$ cat src/rtl/mul_seq.sv
// Sequential shift-add multiplier, one multiplier bit per cycle, unsigned or
// two's-complement signed (sign-magnitude around an unsigned core).
module mul_seq #(
  parameter int unsigned W = 4
) (
  input  logic           clk,
  input  logic           rst_n,
  input  logic           start,
  input  logic           sgn,
  input  logic [W-1:0]   a,
  input  logic [W-1:0]   b,
  output logic           busy,
  output logic           done,
  output logic [2*W-1:0] p
);

  localparam int unsigned CW = $clog2(W + 1);
  localparam logic [CW-1:0] LAST = CW'(W - 1);

  typedef enum logic [1:0] {S_IDLE, S_CALC, S_DONE} state_t;

  state_t           state_q, state_d;
  logic [2*W-1:0]   mcand_q, mcand_d;
  logic [W-1:0]     mplier_q, mplier_d;
  logic [2*W-1:0]   acc_q, acc_d;
  logic [2*W-1:0]   p_q, p_d;
  logic [CW-1:0]    cnt_q, cnt_d;
  logic             neg_q, neg_d;

  logic [W-1:0]     mag_a, mag_b;
  logic [2*W-1:0]   sum;

  always_comb begin
    // Magnitude of -2^(W-1) is 2^(W-1), which still fits W unsigned bits.
    mag_a = (sgn && a[W-1]) ? (~a + 1'b1) : a;
    mag_b = (sgn && b[W-1]) ? (~b + 1'b1) : b;
    sum   = acc_q + (mplier_q[0] ? mcand_q : '0);

    state_d  = state_q;
    mcand_d  = mcand_q;
    mplier_d = mplier_q;
    acc_d    = acc_q;
    p_d      = p_q;
    cnt_d    = cnt_q;
    neg_d    = neg_q;

    unique case (state_q)
      S_IDLE, S_DONE: begin
        if (start) begin
          mcand_d  = {{W{1'b0}}, mag_a};
          mplier_d = mag_b;
          neg_d    = sgn & (a[W-1] ^ b[W-1]);
          acc_d    = '0;
          cnt_d    = '0;
          state_d  = S_CALC;
        end else begin
          state_d  = S_IDLE;
        end
      end
      S_CALC: begin
        acc_d    = sum;
        mcand_d  = mcand_q << 1;
        mplier_d = mplier_q >> 1;
        cnt_d    = cnt_q + 1'b1;
        if (cnt_q == LAST) begin
          p_d     = neg_q ? -sum : sum;
          state_d = S_DONE;
        end
      end
      default: state_d = S_IDLE;
    endcase
  end

  always_ff @(posedge clk or negedge rst_n) begin
    if (!rst_n) begin
      state_q  <= S_IDLE;
      mcand_q  <= '0;
      mplier_q <= '0;
      acc_q    <= '0;
      p_q      <= '0;
      cnt_q    <= '0;
      neg_q    <= 1'b0;
    end else begin
      state_q  <= state_d;
      mcand_q  <= mcand_d;
      mplier_q <= mplier_d;
      acc_q    <= acc_d;
      p_q      <= p_d;
      cnt_q    <= cnt_d;
      neg_q    <= neg_d;
    end
  end

  assign busy = (state_q == S_CALC);
  assign done = (state_q == S_DONE);
  assign p    = p_q;

endmodule

$ cat config.mk
export PLATFORM = asap7
export DESIGN_NAME = mul_seq
export DESIGN_NICKNAME = d
export VERILOG_FILES = /design/src/rtl/mul_seq.sv
export SDC_FILE = /design/constraint.sdc
export NUM_CORES = 1
export LEC_CHECK = 0
export BUFFER_PORTS_ARGS = -buffer_cell BUFx2_ASAP7_75t_R
export CORE_AREA = 1 1 9.8 10
export CORNER = WC
export CTS_CLUSTER_SIZE = 12
export DETAILED_ROUTE_END_ITERATION = 6
export DIE_AREA = 0 0 10.8 11
export PLACE_DENSITY = 0.74
export SYNTH_ARGS = -nofsm -noshare
export SYNTH_HDL_FRONTEND = slang
export SYNTH_SLANG_ARGS = --single-unit
$ cat constraint.sdc
# times in ps, capacitances in fF
create_clock -name clk -period 1250 [get_ports clk]
set_input_delay 250 -clock clk [delete_from_list [all_inputs] [get_ports clk]]
set_output_delay 250 -clock clk [all_outputs]
set_load 0.5 [all_outputs]
==> impl_metrics.ini, run 1 <==
[status]
status = completed

[detailed_routing]
routed_wl_um = 520
wl_m3_um = 258
wl_per_cell_um = 1.56
num_vias = 2021
dr_wl_m4_um = 41
first_iter_violations = 21
final_antenna_net_count = 0
drc = 0
via_per_inst = 6.05
wl_m2_um = 210
drt_pass1_iterations = 4

[setup_path]
crit_path_frequent_cell = INVx1
worstPathRequired_ps = 1000
arrival_ps = 442
worst_path_largest_cell_delay_ps = 102
slowest_stage = DFFASRHQNx1
endpoint_kind = output port
worst_setup_path_start_kind = flip-flop
critPathKind = reg2out
crit_path_cell_trace = INVx1, NAND2x2, INVx1, BUFx2
crit_fanout = 19

[final_layout]
nets = 280
multi_input_area_um2 = 17.9
final_cell_count_no_fill = 334
antenna_cells = 0
ff_latch_area_um2 = 12.9
fillers = 374
drive_gt1_frac = 0.343
area_growth_pct = 12.0

[floorplanning]
fp.dieW_um = 10.8
die_area_um2 = 119
initial_core_util = 0.432
die_h_um = 11
rows = 33
core_um2 = 77.9
ioPinCount = 22

[clock_network]
cts_num_sinks = 34
clkTransAtPathRegs_ps = 53
cts_hold_buf = 0
cts_buffers = 5
clockRootBuffer = BUFx2
postCtsSetupBuffers = 0
h-tree-depth = 2
cts-resized-gates = 0
cts_tree = done
worstSkewPairLatency_ps = 79
clockBufferDepth = 2

[yosys]
syn_inst = 224
ys_ff_latch = 34
ys_seq_area_frac = 0.383
synth_ff_type = DFFASRHQNx1
syn-cell-area_um2 = 33.7
syn-mean-instance-area_um2 = 0.150
synthArstFlopShare = 1.00
ys_types = 34
yosysWarnings = 1

[min_path]
hp-class = reg2reg

[power_and_ir_drop]
p_leak_nw = 337
switching_share = 0.407
irDropWorstVdd_v = 0.00112
seq_power_share = 0.346
clkPwrFrac = 0.114
p_int_mw = 0.0906
p_comb_frac = 0.540
power_density_mw_per_mm2 = 4060
p_switching_mw = 0.0624
fin_total_pwr_mw = 0.153

[sta]
tightest_slew_ps = 227
period_needed_ps = 692
setup_viol = 0
rsz0062_at_grt = false
fin_tns_setup_ps = 0
whs_ps = 87.3
min_period_over_period = 0.554
hold_violations = 0
max_freq_ghz = 1.45
slew_violations = 0
maxSlewHeadroom = 0.292
finalClockSkew_ps = 8.39

[global_routing]
first_global_vias = 1988
grt_use_total = 0.0572
grt_max_degree = 35
grt_pass1_wl_um = 876
gr-total-overflow = 0

[placed_design]
place.gp.congestion = 0.526
hpwl_um = 396
dp_cells = 326
portBuffers = 21

[flow_run]
maxCapViolCount = 0
[worst max-delay path, delay by kind of cell, from the launching register on]
family	cells	cell delay [ps]
buf+inv	3	156
flops	1	102
simple gates	1	101
[stage by stage]
step           worst slack [ps]   util  area, µm²
2_1_floorplan               600      -       35.1
3_3_place_gp                581  0.473       36.9
3_5_place_dp                570  0.473       36.9
4_1_cts                     555  0.484       37.7
5_1_grt                     539  0.484       37.7
6_report                    558  0.484       37.7
[power groups by stage]
stage          clock network (mW)  logic (mW)  registers [mW]
2_1_floorplan                   0      0.0855          0.0465
3_3_place_gp                    0      0.0823          0.0536
3_5_place_dp                    0      0.0830          0.0539
4_1_cts                    0.0176      0.0832          0.0532
5_1_grt                    0.0183      0.0868          0.0543
6_report                   0.0174      0.0828          0.0531
[Yosys cell counts, drive strengths merged, types with 7 or more instances]
| master | number | area [µm²] |
|---|---|---|
| AO21 | 21 | 1.84 |
| NOR2 | 14 | 1.22 |
| INV | 25 | 1.09 |
| XOR2 | 12 | 1.94 |
| BUF | 19 | 1.76 |
| XNOR2 | 15 | 2.42 |
| OR2 | 7 | 0.612 |
| OAI22 | 16 | 2.33 |
| DFFASRHQN | 34 | 12.9 |
| NAND2 | 9 | 0.846 |
| OR3 | 7 | 0.612 |
[sequential cells by signal, summed over array words and instances, names as in the netlist]
signal / flops
p: 8
mcand_q: 8
cnt_q: 3
mplier_q: 4
neg_q: 1
acc_q: 8
state_q: 2
[cell type report]
type,instances,area share
flip-flops and latches,34,0.342
repair buffers,22,0.0425
tie cells,34,0.0394
inverters,25,0.0290
clock buffers,7,0.0205
well taps,66,0.0510
clock inverters,1,0.00193
multi-input cells,145,0.474
[final timing paths]
kind,from,end,slack [ps],cells past startpoint
max,state_q[0],busy,558,4
min,mcand_q[7],mcand_q[7],87,1
max reg2reg,mplier_q[0],p[7],562,10
min reg2reg,mcand_q[7],mcand_q[7],87,1
max in group asynchronous,rst_n,acc_q[6],989,1
min in group asynchronous,rst_n,p[6],208,1
[layout by cell type (no fill, tap or decap), types with 7 or more instances in the layout]
| master | netlist | layout |
|---|---|---|
| DFFASRHQNx1 | 34 | 34 |
| INVx1 | 25 | 25 |
| OR2x2 | 7 | 7 |
| NAND2x1 | 8 | 8 |
| NOR2x1 | 14 | 14 |
| TIEHIx1 | 1 | 34 |
| XOR2x2 | 11 | 11 |
| OR3x1 | 7 | 7 |
| AO21x1 | 21 | 21 |
| OAI22x1 | 16 | 16 |
| BUFx2 | 13 | 27 |
| XNOR2x2 | 14 | 14 |
[cell families after synthesis]
family | count (synthesis) | share of synthesized area
buffers and inverters | 44 | 0.0848
flip-flops | 34 | 0.383
adder cells (fa/ha/maj) | 3 | 0.0139
AO/OA/AOI/OAI | 68 | 0.264
XOR/XNOR | 27 | 0.129
other | 1 | 0.00130
AND/OR/NAND/NOR | 47 | 0.124
[layer usage]
metal,track usage,vias up,part of all wire
M5,0.0157,0,0.019
M4,0.0221,12,0.079
M1,-,804,-
M6,0,0,0
M7,0,-,0
M2,0.129,1130,0.40
M3,0.113,75,0.50
Power figures use the tool's default switching activity.
==> run 2, diff against run 1 <==
==> constraint.sdc (replaced) <==
# times in ps, capacitances in fF
create_clock -name clk -period 640 [get_ports clk]
set_input_delay 128 -clock clk [delete_from_list [all_inputs] [get_ports clk]]
set_output_delay 128 -clock clk [all_outputs]
set_load 0.5 [all_outputs]
==> run 2 against run 1 <==
  * Design area is 1.1% higher
  * Critical endpoint is now p[7]
  * Highest routed layer unchanged
  * Critical path type is now reg2reg
  * Setup slack got worse by 520 ps
  * Clock-buffer cell count grew 1
==> impl_metrics.ini, run 2 (same netlist as run 1, synthesis figures left out) <==
[status]
status = completed

[sta]
tightest_slew_ps = 224
hold_violations = 0
period_needed_ps = 598
rsz0062_at_grt = false
slew_violations = 0
min_period_over_period = 0.934
maxSlewHeadroom = 0.301
fin_tns_setup_ps = 0
max_freq_ghz = 1.67
setup_viol = 0
finalClockSkew_ps = 6.95

[power_and_ir_drop]
fin_total_pwr_mw = 0.301
p_switching_mw = 0.122
seq_power_share = 0.325
power_density_mw_per_mm2 = 7900
irDropWorstVdd_v = 0.00229
switching_share = 0.404
clkPwrFrac = 0.108
p_comb_frac = 0.566
p_leak_nw = 342
p_int_mw = 0.179

[final_layout]
antenna_cells = 0
ff_latch_area_um2 = 12.9
nets = 286
final_cell_mix = DFFASRHQNx1 (34), TIEHIx1 (34), BUFx2 (34)
area_growth_pct = 13.2
fillers = 387
multi_input_area_um2 = 17.9
drive_gt1_frac = 0.358
finalInstanceArea_um2 = 38.1
final_cell_count_no_fill = 340
final_core_util = 0.489

[min_path]
hp-class = in2reg
holdCritStartpoint = start
holdPathEnd = mcand_q[0]
hold_depth = 2

[floorplanning]
ioPinCount = 22
initial_core_util = 0.432
core_um2 = 77.9
fp.dieW_um = 10.8
die_area_um2 = 119
rows = 33
die_h_um = 11

[detailed_routing]
drc = 0
routed_wl_um = 521
via_per_inst = 6.29
num_vias = 2137
final_antenna_net_count = 0
wl_per_cell_um = 1.53
drt_pass1_iterations = 4
first_iter_violations = 50

[setup_path]
reg2reg_from = mplier_q[0]
r2r_slack_ps = 42
crit_fanout = 5
critPathKind = reg2reg
worstPathRequired_ps = 690
r2r_cells = 10
worstReg2RegEnd = p[7]
endpoint_kind = flip-flop
worst_setup_path_start_kind = flip-flop
arrival_ps = 648

[clock_network]
cts_buffers = 5
clkTransAtPathRegs_ps = 49
h-tree-depth = 2
cts-resized-gates = 0
postCtsSetupBuffers = 0
clockBufferDepth = 2
cts_hold_buf = 0
cts_num_sinks = 34
worstSkewPairLatency_ps = 77
clockRootBuffer = BUFx2
cts_tree = done

[global_routing]
gr-total-overflow = 0
first_global_vias = 2020
grt_max_degree = 35
grt_use_total = 0.0581
grt_pass1_wl_um = 892

[placed_design]
post_dp_cell_area_um2 = 37.3
place.gp.congestion = 0.523
dp_cells = 332
portBuffers = 21
hpwl_um = 399

[flow_run]
maxCapViolCount = 0
run 2: cell count changes in the layout (fill, tap and decap cells not counted), sizes merged:
cell  before  now
BUF       29   36
INV       26   25
run 2: cell type report:
cell class	instances	area share
inverter	25	0.0287
tie	34	0.0390
multi-input combinational	145	0.469
tap	66	0.0505
timing repair buffer	28	0.0535
sequential	34	0.338
clock buffer	8	0.0214
run 2: power by group through the flow:
stage               clock network (mW)  registers, mW  logic, mW
finish                          0.0326         0.0980      0.171
global route                    0.0348          0.100      0.179
CTS                             0.0332         0.0982      0.172
detailed placement                   0         0.0995      0.171
global placement                     0         0.0991      0.170
floorplan                            0         0.0907      0.169
run 2: routing by layer:
metal / routed length (µm) / track usage / up-vias / share of wire
M1: - / - / 816 / -
M4: 54 / 0.0210 / 11 / 0.10
M2: 194 / 0.133 / 1198 / 0.37
M7: 0 / 0 / - / 0
M6: 0 / 0 / 0 / 0
M5: 12 / 0.0178 / 0 / 0.023
M3: 258 / 0.113 / 112 / 0.50
run 2: how the worst max path moves through the flow:
stage               slack [ps]         from   end  cells after the start
finish                      42  mplier_q[0]  p[7]                     10
global route                18  mplier_q[0]  p[6]                     10
CTS                         39  mplier_q[0]  p[7]                     10
detailed placement          49  mplier_q[0]  p[7]                     10
global placement            56  mplier_q[0]  p[7]                     10
floorplan                  0.3  mplier_q[0]  p[7]                     13
run 2: critical path, cell delays in order, from the launching register on:
cell	delay [ps]
DFFASRHQNx1	112
OR3x1	59
FAx1	46
INVx1	53
OR3x1	61
AO31x2	33
OA211x2	56
XOR2x2	54
AO31x2	33
XOR2x1	31
OA21x2	32
run 2: per-stage QoR:
stage	worst slack (ps)	hold WS, ps
after global placement	56.1	88.2
after detailed placement	49.0	89.2
after global routing	17.7	77.3
final	42.4	82.8
after floorplan	0.325	84.7
after CTS	39.4	79.4
==> run 3, diff against run 2 <==
==> constraint.sdc (replaced) <==
# times in ps, capacitances in fF
create_clock -name clk -period 640 [get_ports clk]
set_input_delay 32 -clock clk [delete_from_list [all_inputs] [get_ports clk]]
set_output_delay 32 -clock clk [all_outputs]
set_load 0.5 [all_outputs]
==> run 3 against run 2 <==
  * Total power rose by 1.1%
  * Design area rose by 1.3%
  * First-iteration DRC count fell by 52%
  * Sequential power barely moved
  * Critical path type unchanged
==> impl_metrics.ini, run 3 (same netlist as run 1, synthesis figures left out) <==
[floorplanning]
die_h_um = 11
fp.dieW_um = 10.8
die_area_um2 = 119
rows = 33
initial_core_util = 0.432
core_um2 = 77.9
ioPinCount = 22

[clock_network]
h-tree-depth = 2
cts_num_sinks = 34
cts-resized-gates = 0
cts_hold_buf = 7
postCtsSetupBuffers = 0
worstSkewPairLatency_ps = 78
cts_tree = done
clkTransAtPathRegs_ps = 52
cts_buffers = 5
clockRootBuffer = BUFx2
clockBufferDepth = 2

[final_layout]
area_growth_pct = 14.8
final_common_cell = BUFx2
final_cell_mix = BUFx2 (41), DFFASRHQNx1 (34), TIEHIx1 (34)
nets = 293
final_cell_count_no_fill = 347
finalInstanceArea_um2 = 38.7
drive_gt1_frac = 0.374
antenna_cells = 0

[setup_path]
worstPathRequired_ps = 693
endpoint_kind = flip-flop
crit_fanout = 5
slowest_stage = DFFASRHQNx1
crit_path_cell_trace = OR3x1, FAx1, INVx1, OR3x1, AND3x1, XOR2x2, AND3x1, AO21x1, XNOR2x1, OA21x2
worst_setup_path_start_kind = flip-flop
worst_path_largest_cell_delay_ps = 113
arrival_ps = 651
critPathKind = reg2reg

[global_routing]
gr-total-overflow = 0
grt_pass1_wl_um = 938
first_global_vias = 2102
grt_max_degree = 35
grt_use_total = 0.0612

[detailed_routing]
first_iter_violations = 24
drc = 0
num_vias = 2168
final_antenna_net_count = 0
drt_pass1_iterations = 3
via_per_inst = 6.25
routed_wl_um = 548
wl_per_cell_um = 1.58

[placed_design]
portBuffers = 21
dp_cells = 332
hpwl_um = 406
post_dp_cell_area_um2 = 37.3
place.gp.congestion = 0.532

[power_and_ir_drop]
switching_share = 0.406
p_comb_frac = 0.569
p_switching_mw = 0.124
seq_power_share = 0.321
power_density_mw_per_mm2 = 7880
p_leak_nw = 350
p_int_mw = 0.180
irDropWorstVdd_v = 0.00191
clkPwrFrac = 0.110

[sta]
max_freq_ghz = 1.67
maxSlewHeadroom = 0.288
setup_viol = 0
hold_violations = 0
rsz0062_at_grt = false
whs_ps = 9.94
tightest_slew_ps = 228
fin_tns_setup_ps = 0
period_needed_ps = 598
min_period_over_period = 0.934
finalClockSkew_ps = 7.67
slew_violations = 0

[flow_run]
maxCapViolCount = 0

[status]
status = completed

[min_path]
hp-class = in2async
## run 3: critical path: cells and delay by family (launching register included)
family | cells | cell delay [ps]
simple gates | 4 | 199
flops | 1 | 113
xor+xnor | 2 | 91
compound gates | 2 | 70
buf+inv | 1 | 54
fa+ha+maj | 1 | 46
## run 3: stage by stage
step                total power [mW]  setup slack, ps   util
floorplan                      0.260            0.325      -
global placement               0.269             56.3  0.479
detailed placement             0.271             47.7  0.479
CTS                            0.305             40.3  0.496
global route                   0.317             24.9  0.496
finish                         0.305             42.0  0.496
## run 3: final timing paths
check	startpoint	end	slack (ps)	cells after the start
worst min-delay path	rst_n	p[6]	10	2
worst max register to register	mplier_q[0]	p[6]	42	10
min in group clk	b[2]	mplier_q[2]	12	3
worst min register to register	acc_q[7]	acc_q[7]	88	1
max in group asynchronous	rst_n	cnt_q[0]	572	2
worst max-delay path	mplier_q[0]	p[6]	42	10
## run 3: final cells by class
type / instances / area [µm²]
multi-input cells: 145 / 17.9
tie cells: 34 / 1.49
inverters: 25 / 1.09
flip-flops and latches: 34 / 12.9
fillers: 383 / 39.3
repair buffers: 35 / 2.55
clock buffers: 8 / 0.816
well taps: 66 / 1.92
## run 3: metal layers
layer  track usage  wire, µm
M4          0.0224        45
M5          0.0185        13
M2           0.133       209
M7               0         0
M6               0         0
M3           0.125       280
## run 3: power by group through the flow
stage | Sequential, mW | Combinational, mW | Clock, mW
final | 0.0979 | 0.173 | 0.0335
after global routing | 0.0998 | 0.182 | 0.0351
after CTS | 0.0980 | 0.174 | 0.0337
after detailed placement | 0.0993 | 0.171 | 0
after global placement | 0.0992 | 0.170 | 0
after floorplan | 0.0907 | 0.169 | 0
